This design was run with a modified .lib file in place of the original IHP SG13G2 PDK's. Gate delays, capacitances and power were changed (see the excerpt below), so these are not the results of the original IHP SG13G2. The PDK's .lef, .gds and wire RC files are unchanged.

## config.mk

```make
export PLATFORM = ihp-sg13g2
export DESIGN_NAME = alu_exec_unit
export DESIGN_NICKNAME = d
export VERILOG_FILES = /design/src/rtl/alu_exec_unit_pkg.sv /design/src/rtl/alu_exec_unit_iter_step.sv /design/src/rtl/alu_exec_unit.sv
export SDC_FILE = /design/constraint.sdc
export NUM_CORES = 1
export LEC_CHECK = 0
export ABC_AREA = 1
export BUFFER_PORTS_ARGS = -buffer_cell sg13g2_buf_2
export CAP_MARGIN = 5
export CORE_MARGIN = 35
export CORE_UTILIZATION = 25
export DETAILED_ROUTE_END_ITERATION = 7
export HOLD_SLACK_MARGIN = 0.08
export LIB_FILES = /design/modified/sg13g2_stdcell_typ_1p20V_25C.lib
export SLEW_MARGIN = 25
export SYNTH_ARGS = -nofsm -noshare
export SYNTH_HDL_FRONTEND = slang
export SYNTH_SLANG_ARGS = --single-unit
```

## constraint.sdc

```tcl
create_clock -name clk -period 4.5 [get_ports clk]
set_clock_uncertainty 0.2 [all_clocks]
set_input_delay 1.35 -clock clk [delete_from_list [all_inputs] [get_ports clk]]
set_output_delay 1.35 -clock clk [all_outputs]
set_load 0.005 [all_outputs]
```

## src/rtl/alu_exec_unit_pkg.sv

```systemverilog
// Shared definitions for the ALU execution unit and the ALU control decoder.
package alu_exec_unit_pkg;

  localparam int unsigned DATA_W = 32;
  localparam int unsigned CNT_W  = 5;

  // Operation codes produced by the ALU control decoder
  typedef enum logic [2:0] {
    ALU_ADD  = 3'b000,
    ALU_COMP = 3'b001,
    ALU_AND  = 3'b010,
    ALU_XOR  = 3'b011,
    ALU_DIFF = 3'b100,
    ALU_SHL  = 3'b101,
    ALU_SHRL = 3'b110,
    ALU_SHRA = 3'b111
  } alu_ctrl_e;

  typedef enum logic [1:0] {
    ST_IDLE  = 2'b00,
    ST_SHIFT = 2'b01,
    ST_SCAN  = 2'b10,
    ST_DONE  = 2'b11
  } alu_state_e;

  // Behaviour of one iterative datapath step
  typedef enum logic [1:0] {
    IT_SHL  = 2'b00,
    IT_SHRL = 2'b01,
    IT_SHRA = 2'b10,
    IT_SCAN = 2'b11
  } iter_mode_e;

  function automatic iter_mode_e shift_mode(input alu_ctrl_e c);
    case (c)
      ALU_SHL:  return IT_SHL;
      ALU_SHRL: return IT_SHRL;
      default:  return IT_SHRA;
    endcase
  endfunction

endpackage

```

## src/rtl/alu_exec_unit_iter_step.sv

```systemverilog
// One-bit-per-cycle shift/scan datapath: working register plus step counter.
// Shifts count down to the final step; scans count up as the bit index.
module alu_iter_step
  import alu_exec_unit_pkg::*;
(
  input  logic              clk,
  input  logic              rst,
  input  logic              load_i,
  input  logic              step_i,
  input  iter_mode_e        mode_i,
  input  logic [DATA_W-1:0] data_i,
  input  logic [CNT_W-1:0]  cnt_i,
  output logic [DATA_W-1:0] data_o,
  output logic [DATA_W-1:0] next_o,
  output logic [CNT_W-1:0]  cnt_o
);

  iter_mode_e        mode_q;
  logic [DATA_W-1:0] data_q;
  logic [CNT_W-1:0]  cnt_q;

  // One-bit step of the working register for the captured mode
  always_comb begin
    next_o = data_q;
    case (mode_q)
      IT_SHL:  next_o = {data_q[DATA_W-2:0], 1'b0};
      IT_SHRL: next_o = {1'b0, data_q[DATA_W-1:1]};
      IT_SHRA: next_o = {data_q[DATA_W-1], data_q[DATA_W-1:1]};
      default: next_o = {1'b0, data_q[DATA_W-1:1]};
    endcase
  end

  // Working register and counter: load on accept, advance on step
  always_ff @(posedge clk) begin
    if (rst) begin
      mode_q <= IT_SCAN;
      data_q <= '0;
      cnt_q  <= '0;
    end else if (load_i) begin
      mode_q <= mode_i;
      data_q <= data_i;
      cnt_q  <= cnt_i;
    end else if (step_i) begin
      data_q <= next_o;
      cnt_q  <= (mode_q == IT_SCAN) ? cnt_q + CNT_W'(1) : cnt_q - CNT_W'(1);
    end
  end

  assign data_o = data_q;
  assign cnt_o  = cnt_q;

endmodule

```

## src/rtl/alu_exec_unit.sv

```systemverilog
// ALU execution unit: single-cycle ops, iterative shifts and lowest-difference
// scan, with registered result and flags and a one-cycle out_valid strobe.
module alu_exec_unit
  import alu_exec_unit_pkg::*;
(
  input  logic              clk,
  input  logic              rst,
  input  logic              in_valid,
  output logic              in_ready,
  input  logic [2:0]        control,
  input  logic              select,
  input  logic [DATA_W-1:0] a,
  input  logic [DATA_W-1:0] b,
  input  logic [4:0]        shamt,
  output logic              out_valid,
  output logic [DATA_W-1:0] result,
  output logic              carry,
  output logic              zero,
  output logic              sign
);

  alu_state_e        state_q, state_d;
  logic [DATA_W-1:0] result_q, result_d;
  logic              carry_q, carry_d;
  logic              zero_q, sign_q;
  logic              upd;

  logic              it_load, it_step;
  iter_mode_e        it_mode;
  logic [DATA_W-1:0] it_ld_data, it_data, it_next;
  logic [CNT_W-1:0]  it_ld_cnt, it_cnt;

  alu_ctrl_e         ctrl;
  logic [4:0]        amt;
  logic [DATA_W:0]   sum;

  assign ctrl = alu_ctrl_e'(control);
  assign amt  = select ? shamt : b[4:0];
  assign sum  = {1'b0, a} + {1'b0, b};

  alu_iter_step u_iter (
    .clk    (clk),
    .rst    (rst),
    .load_i (it_load),
    .step_i (it_step),
    .mode_i (it_mode),
    .data_i (it_ld_data),
    .cnt_i  (it_ld_cnt),
    .data_o (it_data),
    .next_o (it_next),
    .cnt_o  (it_cnt)
  );

  // Next state, datapath control and the value latched on entry to DONE
  always_comb begin
    state_d    = state_q;
    result_d   = result_q;
    carry_d    = carry_q;
    upd        = 1'b0;
    it_load    = 1'b0;
    it_step    = 1'b0;
    it_mode    = IT_SCAN;
    it_ld_data = a ^ b;
    it_ld_cnt  = '0;
    case (state_q)
      ST_IDLE: begin
        if (in_valid) begin
          case (ctrl)
            ALU_ADD: begin
              result_d = sum[DATA_W-1:0];
              carry_d  = sum[DATA_W];
              upd      = 1'b1;
              state_d  = ST_DONE;
            end
            ALU_COMP: begin
              result_d = ~b + DATA_W'(1);
              carry_d  = (b == '0);
              upd      = 1'b1;
              state_d  = ST_DONE;
            end
            ALU_AND: begin
              result_d = a & b;
              carry_d  = 1'b0;
              upd      = 1'b1;
              state_d  = ST_DONE;
            end
            ALU_XOR: begin
              result_d = a ^ b;
              carry_d  = 1'b0;
              upd      = 1'b1;
              state_d  = ST_DONE;
            end
            ALU_DIFF: begin
              it_load = 1'b1;
              state_d = ST_SCAN;
            end
            default: begin
              if (amt == '0) begin
                result_d = a;
                carry_d  = 1'b0;
                upd      = 1'b1;
                state_d  = ST_DONE;
              end else begin
                it_load    = 1'b1;
                it_mode    = shift_mode(ctrl);
                it_ld_data = a;
                it_ld_cnt  = amt;
                state_d    = ST_SHIFT;
              end
            end
          endcase
        end
      end
      ST_SHIFT: begin
        it_step = 1'b1;
        // Final step: capture the shifted value directly rather than waiting a cycle
        if (it_cnt == CNT_W'(1)) begin
          result_d = it_next;
          carry_d  = 1'b0;
          upd      = 1'b1;
          state_d  = ST_DONE;
        end
      end
      ST_SCAN: begin
        if (it_data[0]) begin
          result_d = DATA_W'(it_cnt);
          carry_d  = 1'b0;
          upd      = 1'b1;
          state_d  = ST_DONE;
        end else if (it_cnt == CNT_W'(DATA_W - 1)) begin
          result_d = DATA_W'(DATA_W);
          carry_d  = 1'b0;
          upd      = 1'b1;
          state_d  = ST_DONE;
        end else begin
          it_step = 1'b1;
        end
      end
      ST_DONE: state_d = ST_IDLE;
      default: state_d = ST_IDLE;
    endcase
  end

  // State, result and flag registers; reset overrides any in-flight operation
  always_ff @(posedge clk) begin
    if (rst) begin
      state_q  <= ST_IDLE;
      result_q <= '0;
      carry_q  <= 1'b0;
      zero_q   <= 1'b0;
      sign_q   <= 1'b0;
    end else begin
      state_q <= state_d;
      if (upd) begin
        result_q <= result_d;
        carry_q  <= carry_d;
        zero_q   <= (result_d == '0);
        sign_q   <= result_d[DATA_W-1];
      end
    end
  end

  assign in_ready  = (state_q == ST_IDLE) && !rst;
  assign out_valid = (state_q == ST_DONE);
  assign result    = result_q;
  assign carry     = carry_q;
  assign zero      = zero_q;
  assign sign      = sign_q;

endmodule

```

## ihp-sg13g2_excerpts/config.mk

```make
# Some lines of ihp-sg13g2/config.mk
# A value set with ?= is a default, which the design's own settings replace.
export DONT_USE_CELLS += \
sg13g2_lgcp_1 \
sg13g2_sighold \
sg13g2_slgcp_1 \
sg13g2_dfrbp_2
export IO_PLACER_V ?= Metal2
export IO_PLACER_H ?= Metal3
export MIN_ROUTING_LAYER    ?= Metal2
export MAX_ROUTING_LAYER    ?= Metal5
```

## ihp-sg13g2_excerpts/tech.lef

```lef
# Some lines of ihp-sg13g2/lef/sg13g2_tech.lef
LAYER Metal1
  TYPE ROUTING ;
  DIRECTION HORIZONTAL ;
  PITCH 0.42 ;
  WIDTH 0.16 ;
END Metal1
LAYER Metal2
  TYPE ROUTING ;
  DIRECTION VERTICAL ;
  PITCH 0.48 ;
  WIDTH 0.20 ;
END Metal2
LAYER Metal3
  TYPE ROUTING ;
  DIRECTION HORIZONTAL ;
  PITCH 0.42 ;
  WIDTH 0.20 ;
END Metal3
LAYER Metal4
  TYPE ROUTING ;
  DIRECTION VERTICAL ;
  PITCH 0.48 ;
  WIDTH 0.20 ;
END Metal4
LAYER Metal5
  TYPE ROUTING ;
  DIRECTION HORIZONTAL ;
  PITCH 0.42 ;
  WIDTH 0.20 ;
END Metal5
# Some lines of ihp-sg13g2/lef/sg13g2_stdcell.lef
SITE CoreSite
  CLASS CORE ;
  SIZE 0.48 BY 3.78 ;
END CoreSite
```

## ihp-sg13g2_excerpts/setRC.tcl

```tcl
# Some lines of ihp-sg13g2/setRC.tcl
# kohm/um and pF/um, for estimates until the routed wires are extracted.
set_layer_rc -layer Metal2 -resistance 2.53519E-03 -capacitance 1.69121E-04
set_layer_rc -layer Metal3 -resistance 1.54329E-03 -capacitance 1.82832E-04
set_layer_rc -layer Metal4 -resistance 6.31424E-04 -capacitance 1.66454E-04
set_layer_rc -layer Metal5 -resistance 6.84051E-04 -capacitance 8.57431E-05
set_wire_rc -signal -resistance 2.07259E-03 -capacitance 1.73072E-04
set_wire_rc -clock -resistance 2.48603E-03 -capacitance 1.44812E-04
```

## ihp-sg13g2_excerpts/modified/cells.lib

```liberty
/* Modified .lib (not the original IHP SG13G2 values) */
/* An excerpt, not the whole library; the values are the modified ones that the flow read. Cells:
   for some kinds of gate, the type with the most total area after synthesis (run 1). Some cells of
   the worst setup path after synthesis (run 1) are included. Delay tables are given for some arcs
   of that path, cut to the rows and columns near its slews and loads. Further tables are examples,
   with their first few index points only. Other cells, attributes and tables are omitted. */
/* /design/modified/sg13g2_stdcell_typ_1p20V_25C.lib (modified) */
library (sg13g2_stdcell_typ_1p20V_25C) {
  delay_model : table_lookup;
  capacitive_load_unit (1,pf);
  leakage_power_unit : "1pW";
  time_unit : "1ns";
  voltage_unit : "1V";
  nom_voltage : 1.2;
  power_lut_template (POWER_7x7ds1) {
    variable_1 : input_transition_time;
    variable_2 : total_output_net_capacitance;
  }
  lu_table_template (TIMING_DELAY_7x7ds1) {
    variable_1 : input_net_transition;
    variable_2 : total_output_net_capacitance;
  }
  power_lut_template (passive_POWER_7x1ds1) {
    variable_1 : input_transition_time;
  }
  cell (sg13g2_a22oi_1) {
    area : 10.8486;
    cell_leakage_power : 237.459;
    pin (Y) {
      direction : "output";
      function : "!((A1*A2)+(B1*B2))";
      timing () {
        related_pin : "A1";
        timing_sense : negative_unate;
        timing_type : combinational;
        cell_rise (TIMING_DELAY_7x7ds1) {
          index_1 ("0.0186, 0.0966, 0.174");
          index_2 ("0.001, 0.0234");
          values ( \
            "0.0665126, 0.228226", \
            "0.100894, 0.269193", \
            "0.12134, 0.303292" \
          );
        }
      }
    }
    pin (A1) {
      direction : "input";
      capacitance : 0.0030105;
    }
    pin (A2) {
      direction : "input";
      capacitance : 0.00300282;
    }
    pin (B1) {
      direction : "input";
      capacitance : 0.00294673;
    }
    pin (B2) {
      direction : "input";
      capacitance : 0.00292493;
    }
  }
  cell (sg13g2_and2_1) {
    area : 9.072;
    cell_leakage_power : 238.065;
    pin (X) {
      direction : "output";
      function : "(A*B)";
      timing () {
        related_pin : "A";
        timing_sense : positive_unate;
        timing_type : combinational;
        cell_rise (TIMING_DELAY_7x7ds1) {
          index_1 ("0.0186, 0.0966, 0.174");
          index_2 ("0.001, 0.0234");
          values ( \
            "0.0543639, 0.110767", \
            "0.0807595, 0.137961", \
            "0.098081, 0.15596" \
          );
        }
      }
    }
    pin (A) {
      direction : "input";
      capacitance : 0.0029748;
    }
    pin (B) {
      direction : "input";
      capacitance : 0.00296726;
    }
  }
  cell (sg13g2_buf_1) {
    area : 7.2576;
    cell_leakage_power : 187.539;
    pin (X) {
      direction : "output";
      function : "A";
    }
    pin (A) {
      direction : "input";
      capacitance : 0.00242183;
    }
  }
  cell (sg13g2_buf_8) {
    area : 23.5872;
    pin (X) {
      direction : "output";
      function : "A";
      timing () {
        related_pin : "A";
        timing_sense : positive_unate;
        timing_type : combinational;
        cell_fall (TIMING_DELAY_7x7ds1) {
          index_1 ("0.0186, 0.0966");
          index_2 ("0.001, 0.1872");
          values ( \
            "0.0472806, 0.096438", \
            "0.0751485, 0.125213" \
          );
        }
      }
    }
    pin (A) {
      direction : "input";
      capacitance : 0.00916538;
    }
  }
  cell (sg13g2_dfrbpq_1) {
    area : 48.9888;
    cell_leakage_power : 633.04;
    pin (Q) {
      direction : "output";
      function : "IQ";
      timing () {
        related_pin : "CLK";
        timing_sense : non_unate;
        timing_type : rising_edge;
        cell_rise (TIMING_DELAY_7x7ds1) {
          index_1 ("0.0186, 0.0966");
          index_2 ("0.001, 0.0234");
          values ( \
            "0.196953, 0.279161", \
            "0.244293, 0.327225" \
          );
        }
      }
    }
    pin (CLK) {
      direction : "input";
      capacitance : 0.00387755;
      internal_power () {
        rise_power (passive_POWER_7x1ds1) {
          index_1 ("0.0186, 0.0966, 0.174");
          values ( \
            "0.0108259, 0.0104473, 0.0104732" \
          );
        }
      }
    }
    pin (D) {
      direction : "input";
      capacitance : 0.00198747;
    }
    pin (RESET_B) {
      direction : "input";
      capacitance : 0.00712132;
    }
    ff (IQ,IQN) {
      clear : "RESET_B'";
      clocked_on : "CLK";
      next_state : "D";
    }
  }
  cell (sg13g2_inv_1) {
    area : 5.4432;
    cell_leakage_power : 137.347;
    pin (Y) {
      direction : "output";
      function : "!(A)";
    }
    pin (A) {
      direction : "input";
      capacitance : 0.00283878;
    }
  }
  cell (sg13g2_inv_2) {
    area : 7.2576;
    pin (Y) {
      direction : "output";
      function : "!(A)";
      timing () {
        related_pin : "A";
        timing_sense : negative_unate;
        timing_type : combinational;
        cell_rise (TIMING_DELAY_7x7ds1) {
          index_1 ("0.0186, 0.0966, 0.174");
          index_2 ("0.001, 0.0468, 0.078");
          values ( \
            "0.015736, 0.0741858, 0.112243", \
            "0.0296239, 0.11151, 0.151093", \
            "0.0363673, 0.140892, 0.185226" \
          );
        }
      }
    }
    pin (A) {
      direction : "input";
      capacitance : 0.00561813;
    }
  }
  cell (sg13g2_nand2_1) {
    area : 7.2576;
    cell_leakage_power : 191.74;
    pin (Y) {
      direction : "output";
      function : "!(A*B)";
      internal_power () {
        related_pin : "B";
        rise_power (POWER_7x7ds1) {
          index_1 ("0.0186, 0.0966, 0.174");
          index_2 ("0.001, 0.0234");
          values ( \
            "0.00234014, 0.00251714", \
            "0.00215713, 0.00235383", \
            "0.0022967, 0.00227985" \
          );
        }
      }
    }
    pin (A) {
      direction : "input";
      capacitance : 0.00323224;
    }
    pin (B) {
      direction : "input";
      capacitance : 0.00333549;
    }
  }
  cell (sg13g2_nand4_1) {
    area : 10.8864;
    pin (Y) {
      direction : "output";
      function : "!(A*B*C*D)";
      timing () {
        related_pin : "A";
        timing_sense : negative_unate;
        timing_type : combinational;
        cell_fall (TIMING_DELAY_7x7ds1) {
          index_1 ("0.0186, 0.0966, 0.174, 0.3294, 0.6408");
          index_2 ("0.001, 0.0234");
          values ( \
            "0.0628564, 0.259831", \
            "0.0916122, 0.296451", \
            "0.111873, 0.33302", \
            "0.140872, 0.399106", \
            "0.183357, 0.504203" \
          );
        }
      }
    }
    pin (A) {
      direction : "input";
      capacitance : 0.00321555;
    }
    pin (B) {
      direction : "input";
      capacitance : 0.00337158;
    }
    pin (C) {
      direction : "input";
      capacitance : 0.00339256;
    }
    pin (D) {
      direction : "input";
      capacitance : 0.00335926;
    }
  }
  cell (sg13g2_nor2_1) {
    area : 7.2576;
    cell_leakage_power : 161.701;
    pin (Y) {
      direction : "output";
      function : "!(A+B)";
      internal_power () {
        related_pin : "B";
        rise_power (POWER_7x7ds1) {
          index_1 ("0.0186, 0.0966, 0.174");
          index_2 ("0.001, 0.0234");
          values ( \
            "0.00234026, 0.00277798", \
            "0.00225287, 0.00251261", \
            "0.00241431, 0.00248944" \
          );
        }
      }
    }
    pin (A) {
      direction : "input";
      capacitance : 0.00346638;
    }
    pin (B) {
      direction : "input";
      capacitance : 0.00332773;
    }
  }
  cell (sg13g2_nor2b_1) {
    area : 9.072;
    pin (Y) {
      direction : "output";
      function : "!(A+!B_N)";
      timing () {
        related_pin : "A";
        timing_sense : negative_unate;
        timing_type : combinational;
        cell_fall (TIMING_DELAY_7x7ds1) {
          index_1 ("0.0186, 0.0966");
          index_2 ("0.001, 0.0234");
          values ( \
            "0.0223022, 0.0751867", \
            "0.0439408, 0.122184" \
          );
        }
      }
    }
    pin (A) {
      direction : "input";
      capacitance : 0.00333277;
    }
    pin (B_N) {
      direction : "input";
      capacitance : 0.00258316;
    }
  }
  cell (sg13g2_nor3_2) {
    area : 16.3296;
    pin (Y) {
      direction : "output";
      function : "!(A+B+C)";
      timing () {
        related_pin : "A";
        timing_sense : negative_unate;
        timing_type : combinational;
        cell_rise (TIMING_DELAY_7x7ds1) {
          index_1 ("0.0186, 0.0966");
          index_2 ("0.001, 0.0468, 0.078");
          values ( \
            "0.0712168, 0.280003, 0.420066", \
            "0.0967882, 0.307908, 0.448478" \
          );
        }
      }
    }
    pin (A) {
      direction : "input";
      capacitance : 0.00656605;
    }
    pin (B) {
      direction : "input";
      capacitance : 0.00655705;
    }
    pin (C) {
      direction : "input";
      capacitance : 0.00635191;
    }
  }
  cell (sg13g2_o21ai_1) {
    area : 9.072;
    cell_leakage_power : 273.542;
    pin (Y) {
      direction : "output";
      function : "!((A1+A2)*B1)";
      timing () {
        related_pin : "A1";
        timing_sense : negative_unate;
        timing_type : combinational;
        cell_fall (TIMING_DELAY_7x7ds1) {
          index_1 ("0.0186, 0.0966, 0.174");
          index_2 ("0.001, 0.0234");
          values ( \
            "0.041245, 0.125832", \
            "0.0651589, 0.157134", \
            "0.0799985, 0.183605" \
          );
        }
      }
    }
    pin (A1) {
      direction : "input";
      capacitance : 0.00310183;
    }
    pin (A2) {
      direction : "input";
      capacitance : 0.00307335;
    }
    pin (B1) {
      direction : "input";
      capacitance : 0.00295286;
    }
  }
  cell (sg13g2_or2_1) {
    area : 9.072;
    cell_leakage_power : 266.556;
    pin (X) {
      direction : "output";
      function : "(A+B)";
      timing () {
        related_pin : "A";
        timing_sense : positive_unate;
        timing_type : combinational;
        cell_rise (TIMING_DELAY_7x7ds1) {
          index_1 ("0.0186, 0.0966, 0.174");
          index_2 ("0.001, 0.0234, 0.039");
          values ( \
            "0.0479117, 0.10399, 0.140908", \
            "0.0795008, 0.136024, 0.172987", \
            "0.0998725, 0.157134, 0.194063" \
          );
        }
      }
    }
    pin (A) {
      direction : "input";
      capacitance : 0.00293781;
    }
    pin (B) {
      direction : "input";
      capacitance : 0.00273357;
    }
  }
  cell (sg13g2_tiehi) {
    area : 7.2576;
    cell_leakage_power : 72.002;
    pin (L_HI) {
      direction : "output";
      function : "1";
    }
  }
  cell (sg13g2_xnor2_1) {
    area : 14.5152;
    cell_leakage_power : 288.255;
    pin (Y) {
      direction : "output";
      function : "!(A^B)";
      timing () {
        related_pin : "A";
        timing_sense : non_unate;
        timing_type : combinational;
        cell_rise (TIMING_DELAY_7x7ds1) {
          index_1 ("0.0186, 0.0966");
          index_2 ("0.001, 0.0234");
          values ( \
            "0.0538521, 0.184551", \
            "0.0811184, 0.216397" \
          );
        }
      }
    }
    pin (A) {
      direction : "input";
      capacitance : 0.00787051;
    }
    pin (B) {
      direction : "input";
      capacitance : 0.00712363;
    }
  }
}
```

The following results are with the modified .lib, not the original.
Word-level counts from Yosys, hierarchy flattened
Index checks and enable logic that the tools add are counted. W data, S select, Z words.

Register bits after elaboration: 76.

Mux-type cells: 55. Reductions and logical operators: 15. Eq/ne operators: 18. Bitwise operators: 3. Add/subtract/negate cells: 4.

Operators by type and width (number): $mux W32 (11); $pmux W32 S5 (1); $pmux W32 S3 (1); $logic_not A32 Y1 (2); $pmux W32 S2 (1); $mux W5 (8); $add A32 B32 Y33 (1); $add A32 B1 Y32 const B (1); $and A32 B32 Y32 (1); $not A32 Y32 (1); $xor A32 B32 Y32 (1); $mux W2 (9); $mux W1 (15); $eq A3 B3 Y1 const B (3); $eq A2 B2 Y1 const B (4); $pmux W2 S2 (2); $pmux W2 S4 (1); $reduce_and A7 Y1 (1); $eq A3 B2 Y1 const B (2); $ne A2 B2 Y1 const B (3); $pmux W1 S2 (3); $pmux W1 S3 (2); $add A5 B1 Y5 const B (1); $eq A5 B1 Y1 const B (1); other kinds (18) (19).

Longest topological paths before layout
Gate-level depths: netlist (run 1).

Depth in word-level cells: 7. Gate-level depth with buffers: 33. Depth with buffers taken out: 33.

Cells and area by module
A second synthesis (run 1) with hierarchy kept.

Cell total of the unflattened synthesis: 1290. Area, all modules: 13974.5 um2.

By module, submodules not included: alu_exec_unit (sequential area each 1763.6 um2, cells an instance 979, area an instance 9781.6 um2, instances 1); alu_iter_step (sequential area each 1910.6 um2, cells an instance 311, area an instance 4192.9 um2, instances 1).

Least setup slack after synthesis (run 1)
No wires, ideal clock.

Path type: input-to-reg. Start: in b[1]. End: reg zero_q (netlist: zero). Setup slack: 0.093 ns. Arrival: 4.057 ns. Stages on the path: 24. Path buffers: 1. Path through: buf_8 nor3_2 nand2_2 nor4_2 nand4_1 nor3_2 nand4_1 nor3_2 nand3_1 nor2b_2 nand2_2 nor2_2 nand4_1 nor2_2 nand2_2 inv_2 o21ai_1 o21ai_1 nand2_2 nor2_2 nand2_2 nor2b_2 nor2b_1 nor2b_2.

Word-level cells in the longest chain between the ends: 7.

RTL lines: start, declared (line alu_exec_unit.sv:13) `input logic [DATA_W-1:0] b,`; parallel branches: the longest is 7 deep, another holds $add A32 B1 Y32; end signal, assigned (line alu_exec_unit.sv:157) `zero_q <= (result_d == '0);`; end, declared (line alu_exec_unit.sv:25) `logic zero_q, sign_q;`.

Several ways; the timed one is not identified. A chain may end at the register's enable or synchronous reset.

Worst setup path after layout (run 1)
Start: in b[3]. End: reg zero_q (netlist: zero).

The elaborated chain is that of the path after synthesis.

Cells and area after synthesis (run 1), for the excerpt's cell types
Cells by type: dfrbpq_1 (number 75, area of all instances 3674.2 um2); nand2_1 (number 231, area of all instances 1676.5 um2); nor2_1 (number 226, area of all instances 1640.2 um2); o21ai_1 (number 176, area of all instances 1596.7 um2); inv_1 (number 212, area of all instances 1154.0 um2); a22oi_1 (number 80, area of all instances 867.9 um2); buf_1 (number 66, area of all instances 479.0 um2); nor2b_1 (number 31, area of all instances 281.2 um2); xnor2_1 (number 13, area of all instances 188.7 um2); and2_1 (number 20, area of all instances 181.4 um2); nand4_1 (number 7, area of all instances 76.2 um2); nor3_2 (number 3, area of all instances 49.0 um2); buf_8 (number 1, area of all instances 23.6 um2); or2_1 (number 1, area of all instances 9.1 um2); inv_2 (number 1, area of all instances 7.3 um2); tiehi (number 1, area of all instances 7.3 um2); types not in the excerpt (15) (number 216, area of all instances 2288.0 um2); total (number 1360, area of all instances 14200.1 um2).

Worst setup path after synthesis (run 1), arc by arc
No wires, ideal clock.

Path type: input-to-reg. Input arrival: 1.3500 ns.

Arcs: buf_8 (pins A to X, transitions fall to fall, input transition 0.0000 ns, fanout 6, load 0.0271 pF, cell delay 0.0475 ns); nor3_2 (pins A to Y, transitions fall to rise, input transition 0.0188 ns, fanout 3, load 0.0121 pF, cell delay 0.1220 ns); nand2_2 (pins A to Y, transitions rise to fall, input transition 0.1142 ns, fanout 3, load 0.0121 pF, cell delay 0.0902 ns); nor4_2 (pins D to Y, transitions fall to rise, input transition 0.0696 ns, fanout 4, load 0.0130 pF, cell delay 0.1540 ns); nand4_1 (pins A to Y, transitions rise to fall, input transition 0.1759 ns, fanout 5, load 0.0181 pF, cell delay 0.2810 ns); nor3_2 (pins C to Y, transitions fall to rise, input transition 0.2656 ns, fanout 4, load 0.0134 pF, cell delay 0.1669 ns); nand4_1 (pins A to Y, transitions rise to fall, input transition 0.1543 ns, fanout 4, load 0.0148 pF, cell delay 0.2400 ns); nor3_2 (pins C to Y, transitions fall to rise, input transition 0.2273 ns, fanout 5, load 0.0195 pF, cell delay 0.1925 ns); nand3_1 (pins A to Y, transitions rise to fall, input transition 0.1845 ns, fanout 4, load 0.0152 pF, cell delay 0.2136 ns); nor2b_2 (pins A to Y, transitions fall to rise, input transition 0.1840 ns, fanout 3, load 0.0132 pF, cell delay 0.1120 ns); nand2_2 (pins A to Y, transitions rise to fall, input transition 0.0985 ns, fanout 3, load 0.0122 pF, cell delay 0.0866 ns); nor2_2 (pins B to Y, transitions fall to rise, input transition 0.0672 ns, fanout 4, load 0.0128 pF, cell delay 0.0860 ns); nand4_1 (pins A to Y, transitions rise to fall, input transition 0.0788 ns, fanout 3, load 0.0123 pF, cell delay 0.1875 ns); nor2_2 (pins B to Y, transitions fall to rise, input transition 0.1905 ns, fanout 3, load 0.0128 pF, cell delay 0.1200 ns); nand2_2 (pins A to Y, transitions rise to fall, input transition 0.1004 ns, fanout 3, load 0.0118 pF, cell delay 0.0859 ns); inv_2 (pins A to Y, transitions fall to rise, input transition 0.0663 ns, fanout 2, load 0.0064 pF, cell delay 0.0329 ns); o21ai_1 (pins A1 to Y, transitions rise to fall, input transition 0.0260 ns, fanout 1, load 0.0030 pF, cell delay 0.0512 ns); o21ai_1 (pins A1 to Y, transitions fall to rise, input transition 0.0354 ns, fanout 2, load 0.0093 pF, cell delay 0.1167 ns); nand2_2 (pins A to Y, transitions rise to fall, input transition 0.1134 ns, fanout 1, load 0.0062 pF, cell delay 0.0722 ns); nor2_2 (pins B to Y, transitions fall to rise, input transition 0.0524 ns, fanout 1, load 0.0067 pF, cell delay 0.0599 ns); nand2_2 (pins B to Y, transitions rise to fall, input transition 0.0523 ns, fanout 1, load 0.0063 pF, cell delay 0.0616 ns); nor2b_2 (pins A to Y, transitions fall to rise, input transition 0.0459 ns, fanout 1, load 0.0034 pF, cell delay 0.0463 ns); nor2b_1 (pins A to Y, transitions rise to fall, input transition 0.0383 ns, fanout 1, load 0.0063 pF, cell delay 0.0418 ns); nor2b_2 (pins A to Y, transitions fall to rise, input transition 0.0346 ns, fanout 1, load 0.0020 pF, cell delay 0.0387 ns).

Arrival: 4.0569 ns. Data required time: 4.1501 ns. Setup slack: 0.0932 ns.

The following results are with the modified .lib, not the original.
==> metrics.log, run 1 <==
INFO  metric setup.worst_path.end_class = flip-flop
INFO  metric timing.critical_path.slowest_stage_cell = sg13g2_nor2_1
INFO  metric post_synth_most_frequent_cells = sg13g2_nand2_1 (231), sg13g2_nor2_1 (226), sg13g2_inv_1 (212)
INFO  metric ir_worst_vdd = 13.9 mV
INFO  metric synthMostInstantiatedCell = sg13g2_nand2_1
INFO  metric power.static_leakage = 3140 nW
INFO  metric worst_hold_path.num_cells = 2
INFO  metric number_of_max_fanout_violations_in_the_final_report = 1
INFO  metric ratio_of_final_minimum_period_to_clock_period = 95.9%
INFO  metric synth_comb_area_leader = simple AND/OR/NAND/NOR gates
INFO  metric post_synth_inst_count = 1360
INFO  metric core-area = 55800 um^2
INFO  metric detail-route-antenna-nets = 0
INFO  metric detailed_place_hpwl = 39.5 mm
INFO  metric largest_net_degree_at_the_start_of_global_routing = 17
INFO  metric timing.rr.end = zero
INFO  metric layout.core_utilization = 31.4%
INFO  metric post_route_worst_hold_slack = 0.196 ns
INFO  metric dieArea = 95100 um^2
INFO  metric wl_per_cell = 28.1 um
INFO  metric report.power.total = 3.69 mW
INFO  metric hold_path.class = flip-flop to flip-flop
INFO  metric clock-sinks = 75
INFO  metric cts_buffer_depth = 2
INFO  metric port_buffers = 112
INFO  metric nFillCells = 3938
INFO  metric critPathArrivalTime = 4.19 ns
INFO  metric yosys_warnings = 1
INFO  metric clk_root_buffer_cell = sg13g2_buf_8
INFO  metric fp.dieH = 308 um
INFO  metric netlist.area_leader.share = 25.9%
INFO  metric ys_seq_area_share = 25.9%
INFO  metric rows = 62
INFO  metric worst_path_most_repeated_cell = sg13g2_nand2_1
INFO  metric share_of_the_synthesized_area_in_compound_gates_ao_oa_aoi_oai = 28.2%
INFO  metric synth.cell_area = 14200 um^2
INFO  metric synthDominantAreaCellType = sg13g2_dfrbpq_1
INFO  metric rr_startpoint = u_iter.cnt_o[0]
INFO  metric maxCapViolations = 0
INFO  metric number_of_storage_elements_in_the_synthesis_netlist = 75
INFO  metric antenna_found_initial = 0
INFO  metric outcome = complete, but fails checks
INFO  metric cts_hold_buf = 0
INFO  metric power_per_cell_area = 211 nW/um^2
INFO  metric postRouteWirelength = 47.3 mm
INFO  metric clk_latency = 0.22 ns
INFO  metric tritoncts = built
INFO  metric maximum_single_stage_delay_on_the_critical_path = 0.16 ns
INFO  metric post_route_cells_drive_above_1_share = 11.3%
INFO  metric insertedDiodeCount = 0
INFO  metric netlist_top_cells_area = sg13g2_dfrbpq_1 (26%), sg13g2_nand2_1 (12%), sg13g2_nor2_1 (12%)
INFO  metric tritoncts.num_buffers = 17
INFO  metric timing.critical_path.required = 4.38 ns
INFO  metric cp-startpoint = b[3]
INFO  metric layout-area-overhead-vs-synth = 23.4%
INFO  metric initialDrtViolationCount = 736
INFO  metric finalHoldViolations = 0
INFO  metric via_count = 10200
INFO  metric ios = 113
INFO  metric grt_first_pass_wirelength = 69.0 mm
INFO  metric final_number_of_max_transition_violations = 0
INFO  metric final-setup-viol-count = 0
INFO  metric track_usage = 6.34%
INFO  metric initial_utilization = 25.5%
INFO  metric worst_slew_pin_slew = 0.367 ns
INFO  metric critical_path_class = primary input to flip-flop
INFO  metric yosys.area_share.xor_xnor = 1.43%
INFO  metric firstDrtPassIters = 5
INFO  metric tns = 0 ns
INFO  metric max_clock_freq = 0.232 GHz
INFO  metric first_global_vias = 9940
INFO  metric final_net_count = 1756
INFO  metric die_w = 308 um
INFO  metric avgSynthCellArea = 10.4 um^2
INFO  metric clkSlewWorstSetupHoldPaths = 0.02 ns
INFO  metric taps = 0
INFO  metric critPathMaxFanout = 4
INFO  metric drt-vias-per-instance = 6.08
INFO  metric reg2reg_setup_slack = 1.01 ns
INFO  metric ys.flop_type = sg13g2_dfrbpq_1
INFO  metric timing.reg2reg.worst_path_depth = 27
INFO  metric max_slew_margin = 85.4%
INFO  metric cts_htree_levels = 4
INFO  metric worst_setup_path_start_kind = primary input
INFO  metric area.sequential = 3670 um^2
INFO  metric route.detailed.drc = 0
INFO  metric gr-total-overflow = 0
INFO  metric timing.critical_path.to = zero
INFO  metric routabilityCongestion = 0.535
INFO  metric yosysUniqueCellTypes = 31
INFO  metric synth_simple_gate_area_share = 32.6%
INFO  metric synthMuxAreaShare = 0%
INFO  metric failed_checks = max-fanout violations
INFO  metric multi_input_area = 8960 um^2
INFO  metric finalWorstPathRequiredPeriod = 4.32 ns
[placed cells by master (no fill, tap or decap), drive strengths merged, types with 2 or more instances in the layout]
cell,instances
nand4,7
and2,20
a21oi,92
nand2,236
nor2b,34
dfrbpq,75
tiehi,75
a221oi,45
nand2b,4
inv,213
o21ai,176
nor2,229
nor4,6
xnor2,13
a21o,4
nor3,33
a22oi,80
and3,2
nand3,19
buf,317
[worst min-delay path by stage]
stage	startpoint	to	slack (ns)
final	u_iter.data_o[8]	u_iter.data_o[8]	0.20
after global routing	u_iter.data_o[8]	u_iter.data_o[8]	0.21
after CTS	u_iter.data_o[8]	u_iter.data_o[8]	0.20
after detailed placement	u_iter.data_o[13]	u_iter.data_o[13]	0.19
after global placement	u_iter.data_o[13]	u_iter.data_o[13]	0.18
after floorplan	u_iter.data_o[31]	u_iter.data_o[31]	0.16
[metrics by stage]
step | area (um^2) | setup slack, ns | std cells
after CTS | 17300 | 0.113 | 1666
after detailed placement | 16500 | -0.127 | 1644
after global placement | 16500 | -0.0876 | 1644
final | 17500 | 0.184 | 1683
after global routing | 17500 | -0.0536 | 1683
after floorplan | 14700 | 0.0932 | 1434
[sequential cells by signal, summed over array words and instances (netlist names)]
register	cells
carry	1
result	32
zero	1
u_iter.cnt_o	5
state_q	2
u_iter.data_o	32
u_iter.mode_q	2
[layout make-up]
class	count	share of cell area, %
multi-input cells	1003	51.1
tie cells	75	3.10
inverters	213	6.62
repair buffers	295	13.5
clock buffers	22	4.69
flip-flops and latches	75	21.0
[repair_timing]
item | 4_1_cts | 5_1_grt
endpoints found under the setup margin | 0 | 4
resized for setup | 0 | 28
setup buffers | 0 | 20
[layer usage]
metal | global-route usage (%) | wire length, um
Metal5 | 0 | 93
Metal4 | 0.0937 | 2890
Metal3 | 11.1 | 22200
Metal2 | 14.4 | 22100
[cells by family (layout without fill, tap and decap cells)]
| family | after synthesis | in the layout |
|---|---|---|
| AND/OR/NAND/NOR | 592 | 592 |
| AO/OA/AOI/OAI | 397 | 397 |
| buffers and inverters | 281 | 530 |
| flip-flops | 75 | 75 |
| XOR/XNOR | 14 | 14 |
| other | 1 | 75 |
[critical path: cells and delay by family]
| family | cells | cell delay (ns) |
|---|---|---|
| and+or+nand+nor | 27 | 2.01 |
| buffers and inverters | 5 | 0.33 |
| AOI/OAI and AO/OA | 4 | 0.50 |
[report_power, final]
part / internal [mW] / switching (mW)
registers: 1.11 / 0.0830
clock network: 0.933 / 0.287
logic: 0.533 / 0.745
total: 2.57 / 1.11
No activity file was read; power rests on OpenSTA's default activity.
==> run 2: changes to the inputs <==
ABC_AREA = 0   (was 1)
The following results are with the modified .lib, not the original.
==> metrics.log, run 2 <==
INFO  metric outcome = complete, but fails checks
INFO  metric failed_checks = max-fanout violations
INFO  metric detail-route-antenna-nets = 0
INFO  metric track_usage = 6.41%
INFO  metric clk_latency = 0.22 ns
INFO  metric final_net_count = 1766
INFO  metric timing.reg2reg.worst_path_depth = 12
INFO  metric finalWorstPathRequiredPeriod = 4.23 ns
INFO  metric routabilityCongestion = 0.525
INFO  metric route.detailed.drc = 0
INFO  metric tritoncts = built
INFO  metric synth.cell_area = 17600 um^2
INFO  metric critical_path_class = primary input to flip-flop
INFO  metric ratio_of_final_minimum_period_to_clock_period = 93.9%
INFO  metric gr-total-overflow = 0
INFO  metric worst_slew_pin_slew = 0.645 ns
INFO  metric worst_setup_path_start_kind = primary input
INFO  metric cts_buffer_depth = 2
INFO  metric yosysUniqueCellTypes = 33
INFO  metric die_w = 335 um
INFO  metric tritoncts.num_buffers = 17
INFO  metric layout.cells.most_common_list = sg13g2_nor2_1 (191), sg13g2_buf_1 (150), sg13g2_nand2_1 (146)
INFO  metric drt-vias-per-instance = 6.80
INFO  metric fp.dieH = 335 um
INFO  metric finalNonFillerCells = 1693
INFO  metric power.static_leakage = 4020 nW
INFO  metric insertedDiodeCount = 0
INFO  metric clkSlewWorstSetupHoldPaths = 0.02 ns
INFO  metric avgSynthCellArea = 11.8 um^2
INFO  metric max_clock_freq = 0.237 GHz
INFO  metric setup.worst_path.end_class = flip-flop
INFO  metric via_count = 11500
INFO  metric synthMostInstantiatedCell = sg13g2_nor2_1
INFO  metric post_synth_most_frequent_cells = sg13g2_nor2_1 (191), sg13g2_buf_1 (146), sg13g2_nand2_1 (146)
INFO  metric cts_hold_buf = 0
INFO  metric postRouteWirelength = 56.9 mm
INFO  metric ys_seq_area_share = 20.9%
INFO  metric number_of_storage_elements_in_the_synthesis_netlist = 75
INFO  metric post_synth_inst_count = 1492
INFO  metric ys.flop_type = sg13g2_dfrbpq_1
INFO  metric tns = 0 ns
INFO  metric clk_root_buffer_cell = sg13g2_buf_8
INFO  metric post_route_cells_drive_above_1_share = 8.56%
INFO  metric timing.critical_path.required = 4.36 ns
INFO  metric rows = 69
INFO  metric maxCapViolations = 0
INFO  metric hold_path.class = flip-flop to flip-flop
INFO  metric grt_first_pass_wirelength = 82.5 mm
INFO  metric initial_utilization = 25.4%
INFO  metric cts_htree_levels = 4
INFO  metric ir_worst_vdd = 3.17 mV
INFO  metric critPathArrivalTime = 4.08 ns
INFO  metric yosys_warnings = 1
INFO  metric antenna_found_initial = 0
INFO  metric wl_per_cell = 33.6 um
INFO  metric final-setup-viol-count = 0
INFO  metric post_cts.resized_instances = 0
INFO  metric ios = 113
INFO  metric post-cts-setup-buffers = 0
INFO  metric final_number_of_max_transition_violations = 0
INFO  metric netlist_top_cells_area = sg13g2_dfrbpq_1 (21%), sg13g2_nor2_1 (7.9%), sg13g2_o21ai_1 (6.3%)
INFO  metric rsz0062_at_grt = false
INFO  metric critPathMaxFanout = 7
INFO  metric max_slew_margin = 74.3%
INFO  metric post_route_worst_hold_slack = 0.207 ns
INFO  metric number_of_max_fanout_violations_in_the_final_report = 1
INFO  metric first_global_vias = 11000
INFO  metric firstDrtPassIters = 5
INFO  metric finalHoldViolations = 0
INFO  metric taps = 0
INFO  metric dieArea = 112000 um^2
INFO  metric netlist.area_leader.share = 20.9%
INFO  metric core-area = 69000 um^2
INFO  metric largest_net_degree_at_the_start_of_global_routing = 17
INFO  metric placedCellCount = 1671
INFO  metric worst_hold_path.num_cells = 2
INFO  metric synthDominantAreaCellType = sg13g2_dfrbpq_1
INFO  metric power_per_cell_area = 161 nW/um^2
INFO  metric port_buffers = 112
INFO  metric layout_commonest_cell = sg13g2_nor2_1
INFO  metric layout-area-overhead-vs-synth = 12.5%
INFO  metric initialDrtViolationCount = 843
INFO  metric detailed_place_hpwl = 47.5 mm
INFO  metric clock-sinks = 75
-- run 2: cell count changes after synthesis, sizes merged, moves of 41 or more --
cell   previous run  this run
o21ai           176       122
nand2           236       146
mux2              0        52
buf              68       160
xor2              1        42
nor3             33        85
inv             213        49
xnor2            13        76
-- run 2: worst max-delay path, stage by stage --
cell and delay [ns]:
sg13g2_buf_2 0.06, sg13g2_buf_1 0.14, sg13g2_xnor2_1 0.30, sg13g2_nor4_1 0.14
sg13g2_a21o_1 0.28, sg13g2_a221oi_1 0.52, sg13g2_o21ai_1 0.30, sg13g2_a221oi_1 0.40
sg13g2_nor4_1 0.15, sg13g2_nor4_2 0.16, sg13g2_nand4_1 0.15, sg13g2_o21ai_1 0.11
-- run 2: routing by layer --
metal   GRT usage, %  up-vias  wire, um  part of all wire [%]
Metal4         0.134        4      3180                   5.6
Metal5       0.00607        -        13                 0.023
Metal3          11.4      525     28200                    49
Metal1             -     5563         -                     -
Metal2          14.3     5421     25500                    45
-- run 2: where the power goes --
group	switching (mW)	internal [mW]
Combinational	0.511	0.394
Sequential	0.0583	0.993
Clock	0.287	0.933
Total	0.856	2.32
-- run 2: metrics by stage --
stage          power (mW)  area, um^2  util (%)  setup WS, ns
6_report             3.18       19800      28.6         0.275
5_1_grt              3.30       19800      28.6         0.156
4_1_cts              3.17       19800      28.6         0.390
3_5_place_dp         1.94       18900      27.4         0.163
3_3_place_gp         1.93       18900      27.4         0.258
2_1_floorplan        1.68       18100         -         0.864
-- run 2: cell type report --
type	count	area [um^2]
inverter	49	267
timing repair buffer	265	2130
multi-input combinational	1207	12300
tie	75	544
sequential	75	3670
fill	4827	49200
clock buffer	22	822
-- run 2: worst paths after layout --
kind,start,endpoint,slack (ns)
worst min-delay path,result[3],result[3],0.21
worst max-delay path,b[7],zero,0.27
worst min register to register,result[3],result[3],0.21
worst max register to register,u_iter.mode_q[0],zero,1.53
-- run 2: kinds of logic (layout without fill, tap and decap cells) --
family / count (synthesis) / in the layout / share of synthesized area, %
other cells: 1 / 75 / 0.0414
mux: 52 / 52 / 5.38
flops: 75 / 75 / 20.9
xor+xnor: 118 / 118 / 9.76
compound gates: 366 / 366 / 21.8
buf+inv: 209 / 336 / 8.88
simple gates: 671 / 671 / 33.3
==> run 3: changes to the inputs <==
GPL_TIMING_DRIVEN = 0   (was not set)
The following results are with the modified .lib, not the original.
==> metrics.log, run 3 (synthesis results as in run 2) <==
INFO  metric outcome = complete, but fails checks
INFO  metric failed_checks = max-fanout violations
INFO  metric maxCapViolations = 0
INFO  metric timing.critical_path.slowest_stage_cell = sg13g2_a221oi_1
INFO  metric critPathArrivalTime = 4.28 ns
INFO  metric setup.worst_path.end_class = flip-flop
INFO  metric number_of_max_fanout_violations_in_the_final_report = 1
INFO  metric layout.core_utilization = 29.6%
INFO  metric layout-area-overhead-vs-synth = 16.3%
INFO  metric port_buffers = 66
INFO  metric core-area = 69000 um^2
INFO  metric report.power.total = 3.26 mW
INFO  metric tritoncts = built
INFO  metric routabilityCongestion = 0.525
INFO  metric final-setup-viol-count = 0
INFO  metric final_number_of_max_transition_violations = 0
INFO  metric route.detailed.drc = 0
INFO  metric gr-total-overflow = 0
INFO  metric critPathMaxFanout = 8
INFO  metric finalHoldViolations = 0
INFO  metric timing.critical_path.required = 4.36 ns
INFO  metric postLayoutSetupSlackWorst = 0.0814 ns
INFO  metric worst_setup_path_start_kind = primary input
INFO  metric worst_path_most_repeated_cell = sg13g2_buf_1
INFO  metric rsz0062_at_grt = false
INFO  metric clkSlewWorstSetupHoldPaths = 0.02 ns
INFO  metric grt_first_pass_wirelength = 94.2 mm
INFO  metric maximum_single_stage_delay_on_the_critical_path = 0.30 ns
INFO  metric max_clock_freq = 0.226 GHz
INFO  metric post_route_worst_hold_slack = 0.183 ns
INFO  metric cts_buffer_depth = 2
INFO  metric detailed_place_hpwl = 54.7 mm
INFO  metric dp_worst_setup_slack = -0.447 ns
INFO  metric finalNonFillerCells = 1776
INFO  metric first_global_vias = 12000
INFO  metric insertedDiodeCount = 0
INFO  metric fp.dieH = 335 um
INFO  metric worst_slew_pin_slew = 0.661 ns
INFO  metric nFillCells = 4817
INFO  metric antenna_found_initial = 0
INFO  metric initial_utilization = 25.4%
INFO  metric ir_worst_vdd = 2.49 mV
INFO  metric die_w = 335 um
INFO  metric rows = 69
INFO  metric taps = 0
INFO  metric placedCellCount = 1749
INFO  metric clk_latency = 0.23 ns
INFO  metric power.static_leakage = 3980 nW
INFO  metric clk_root_buffer_cell = sg13g2_buf_8
INFO  metric critical_path.cell_chain = buf_2, buf_16, buf_1, or3_1, buf_4, buf_1, or4_1, buf_1, a21oi_2, o21ai_1, buf_1, buf_1, buf_1, buf_1, a221oi_1, nand4_1, nor4_2, nand4_1, o21ai_1
INFO  metric clock-sinks = 75
INFO  metric initialDrtViolationCount = 1047
INFO  metric post_route_cells_drive_above_1_share = 6.48%
INFO  metric critical_path_class = primary input to flip-flop
INFO  metric layout_commonest_cell = sg13g2_buf_1
INFO  metric detail-route-antenna-nets = 0
INFO  metric postRouteWirelength = 65.5 mm
INFO  metric placedInstanceArea = 19500 um^2
INFO  metric wl_per_cell = 36.9 um
INFO  metric via_count = 12200
INFO  metric firstDrtPassIters = 5
INFO  metric track_usage = 7.48%
INFO  metric final_net_count = 1849
INFO  metric largest_net_degree_at_the_start_of_global_routing = 17
INFO  metric power_per_cell_area = 160 nW/um^2
INFO  metric ratio_of_final_minimum_period_to_clock_period = 98.2%
INFO  metric tritoncts.num_buffers = 17
INFO  metric stdcell_area = 20400 um^2
INFO  metric cts_htree_levels = 4
INFO  metric drt-vias-per-instance = 6.86
INFO  metric ios = 113
INFO  metric finalWorstPathRequiredPeriod = 4.42 ns
INFO  metric dieArea = 112000 um^2
INFO  metric max_slew_margin = 73.6%
INFO  metric hold_path.class = flip-flop to flip-flop
INFO  metric layout.cells.most_common_list = sg13g2_buf_1 (266), sg13g2_nor2_1 (190), sg13g2_nand2_1 (146)
INFO  metric tns = 0 ns
## run 3: changes by cell type in the layout (fill, tap and decap cells not counted)
cell	before	now
sg13g2_buf_4	5	11
sg13g2_a21oi_2	1	2
sg13g2_buf_1	150	266
sg13g2_nor2_2	0	1
sg13g2_nor4_1	19	18
sg13g2_nor2_1	191	190
sg13g2_a21oi_1	110	109
sg13g2_nor4_2	6	7
sg13g2_buf_16	16	18
sg13g2_buf_2	115	74
## run 3: path summary, 6_finish.rpt
kind	startpoint	end	slack [ns]	depth (start not counted)
worst min-delay path	zero	zero	0.18	2
worst max-delay path	b[2]	zero	0.08	19
worst max register to register	state_q[0]	zero	1.04	16
worst min register to register	zero	zero	0.18	2
## run 3: metal layers
layer	wire (um)	global-route usage, %	vias up
Metal4	5450	0.493	23
Metal5	153	0	-
Metal2	27600	16.3	5634
Metal1	-	-	5744
Metal3	32300	13.4	789
## run 3: cell type report
type                            count  area [um^2]  share of cell area (%)
Multi-Input combinational cell   1207        12300                    60.4
Sequential cell                    75         3670                    18.0
Timing Repair Buffer              188         1490                    7.29
Buffer                            160         1290                    6.33
Clock buffer                       22          822                    4.03
Tie cell                           75          544                    2.67
Inverter                           49          267                    1.31
## run 3: worst max-delay path: cells and delay by family
kind | cells | cell delay [ns]
and+or+nand+nor | 5 | 1.07
AOI/OAI and AO/OA | 4 | 0.75
buffers and inverters | 10 | 1.11
## run 3: what timing repair did
action	4_1_cts	5_1_grt
hold buffers	0	0
setup buffers	2	3
setup endpoints to repair	1	3
gates resized for setup	2	1
pin swaps	1	3
## run 3: where the power goes
group / switching, mW / total, mW / internal [mW]
combinational: 0.571 / 0.995 / 0.424
sequential: 0.0452 / 1.04 / 0.992
clock: 0.294 / 1.23 / 0.933
total: 0.910 / 3.26 / 2.35
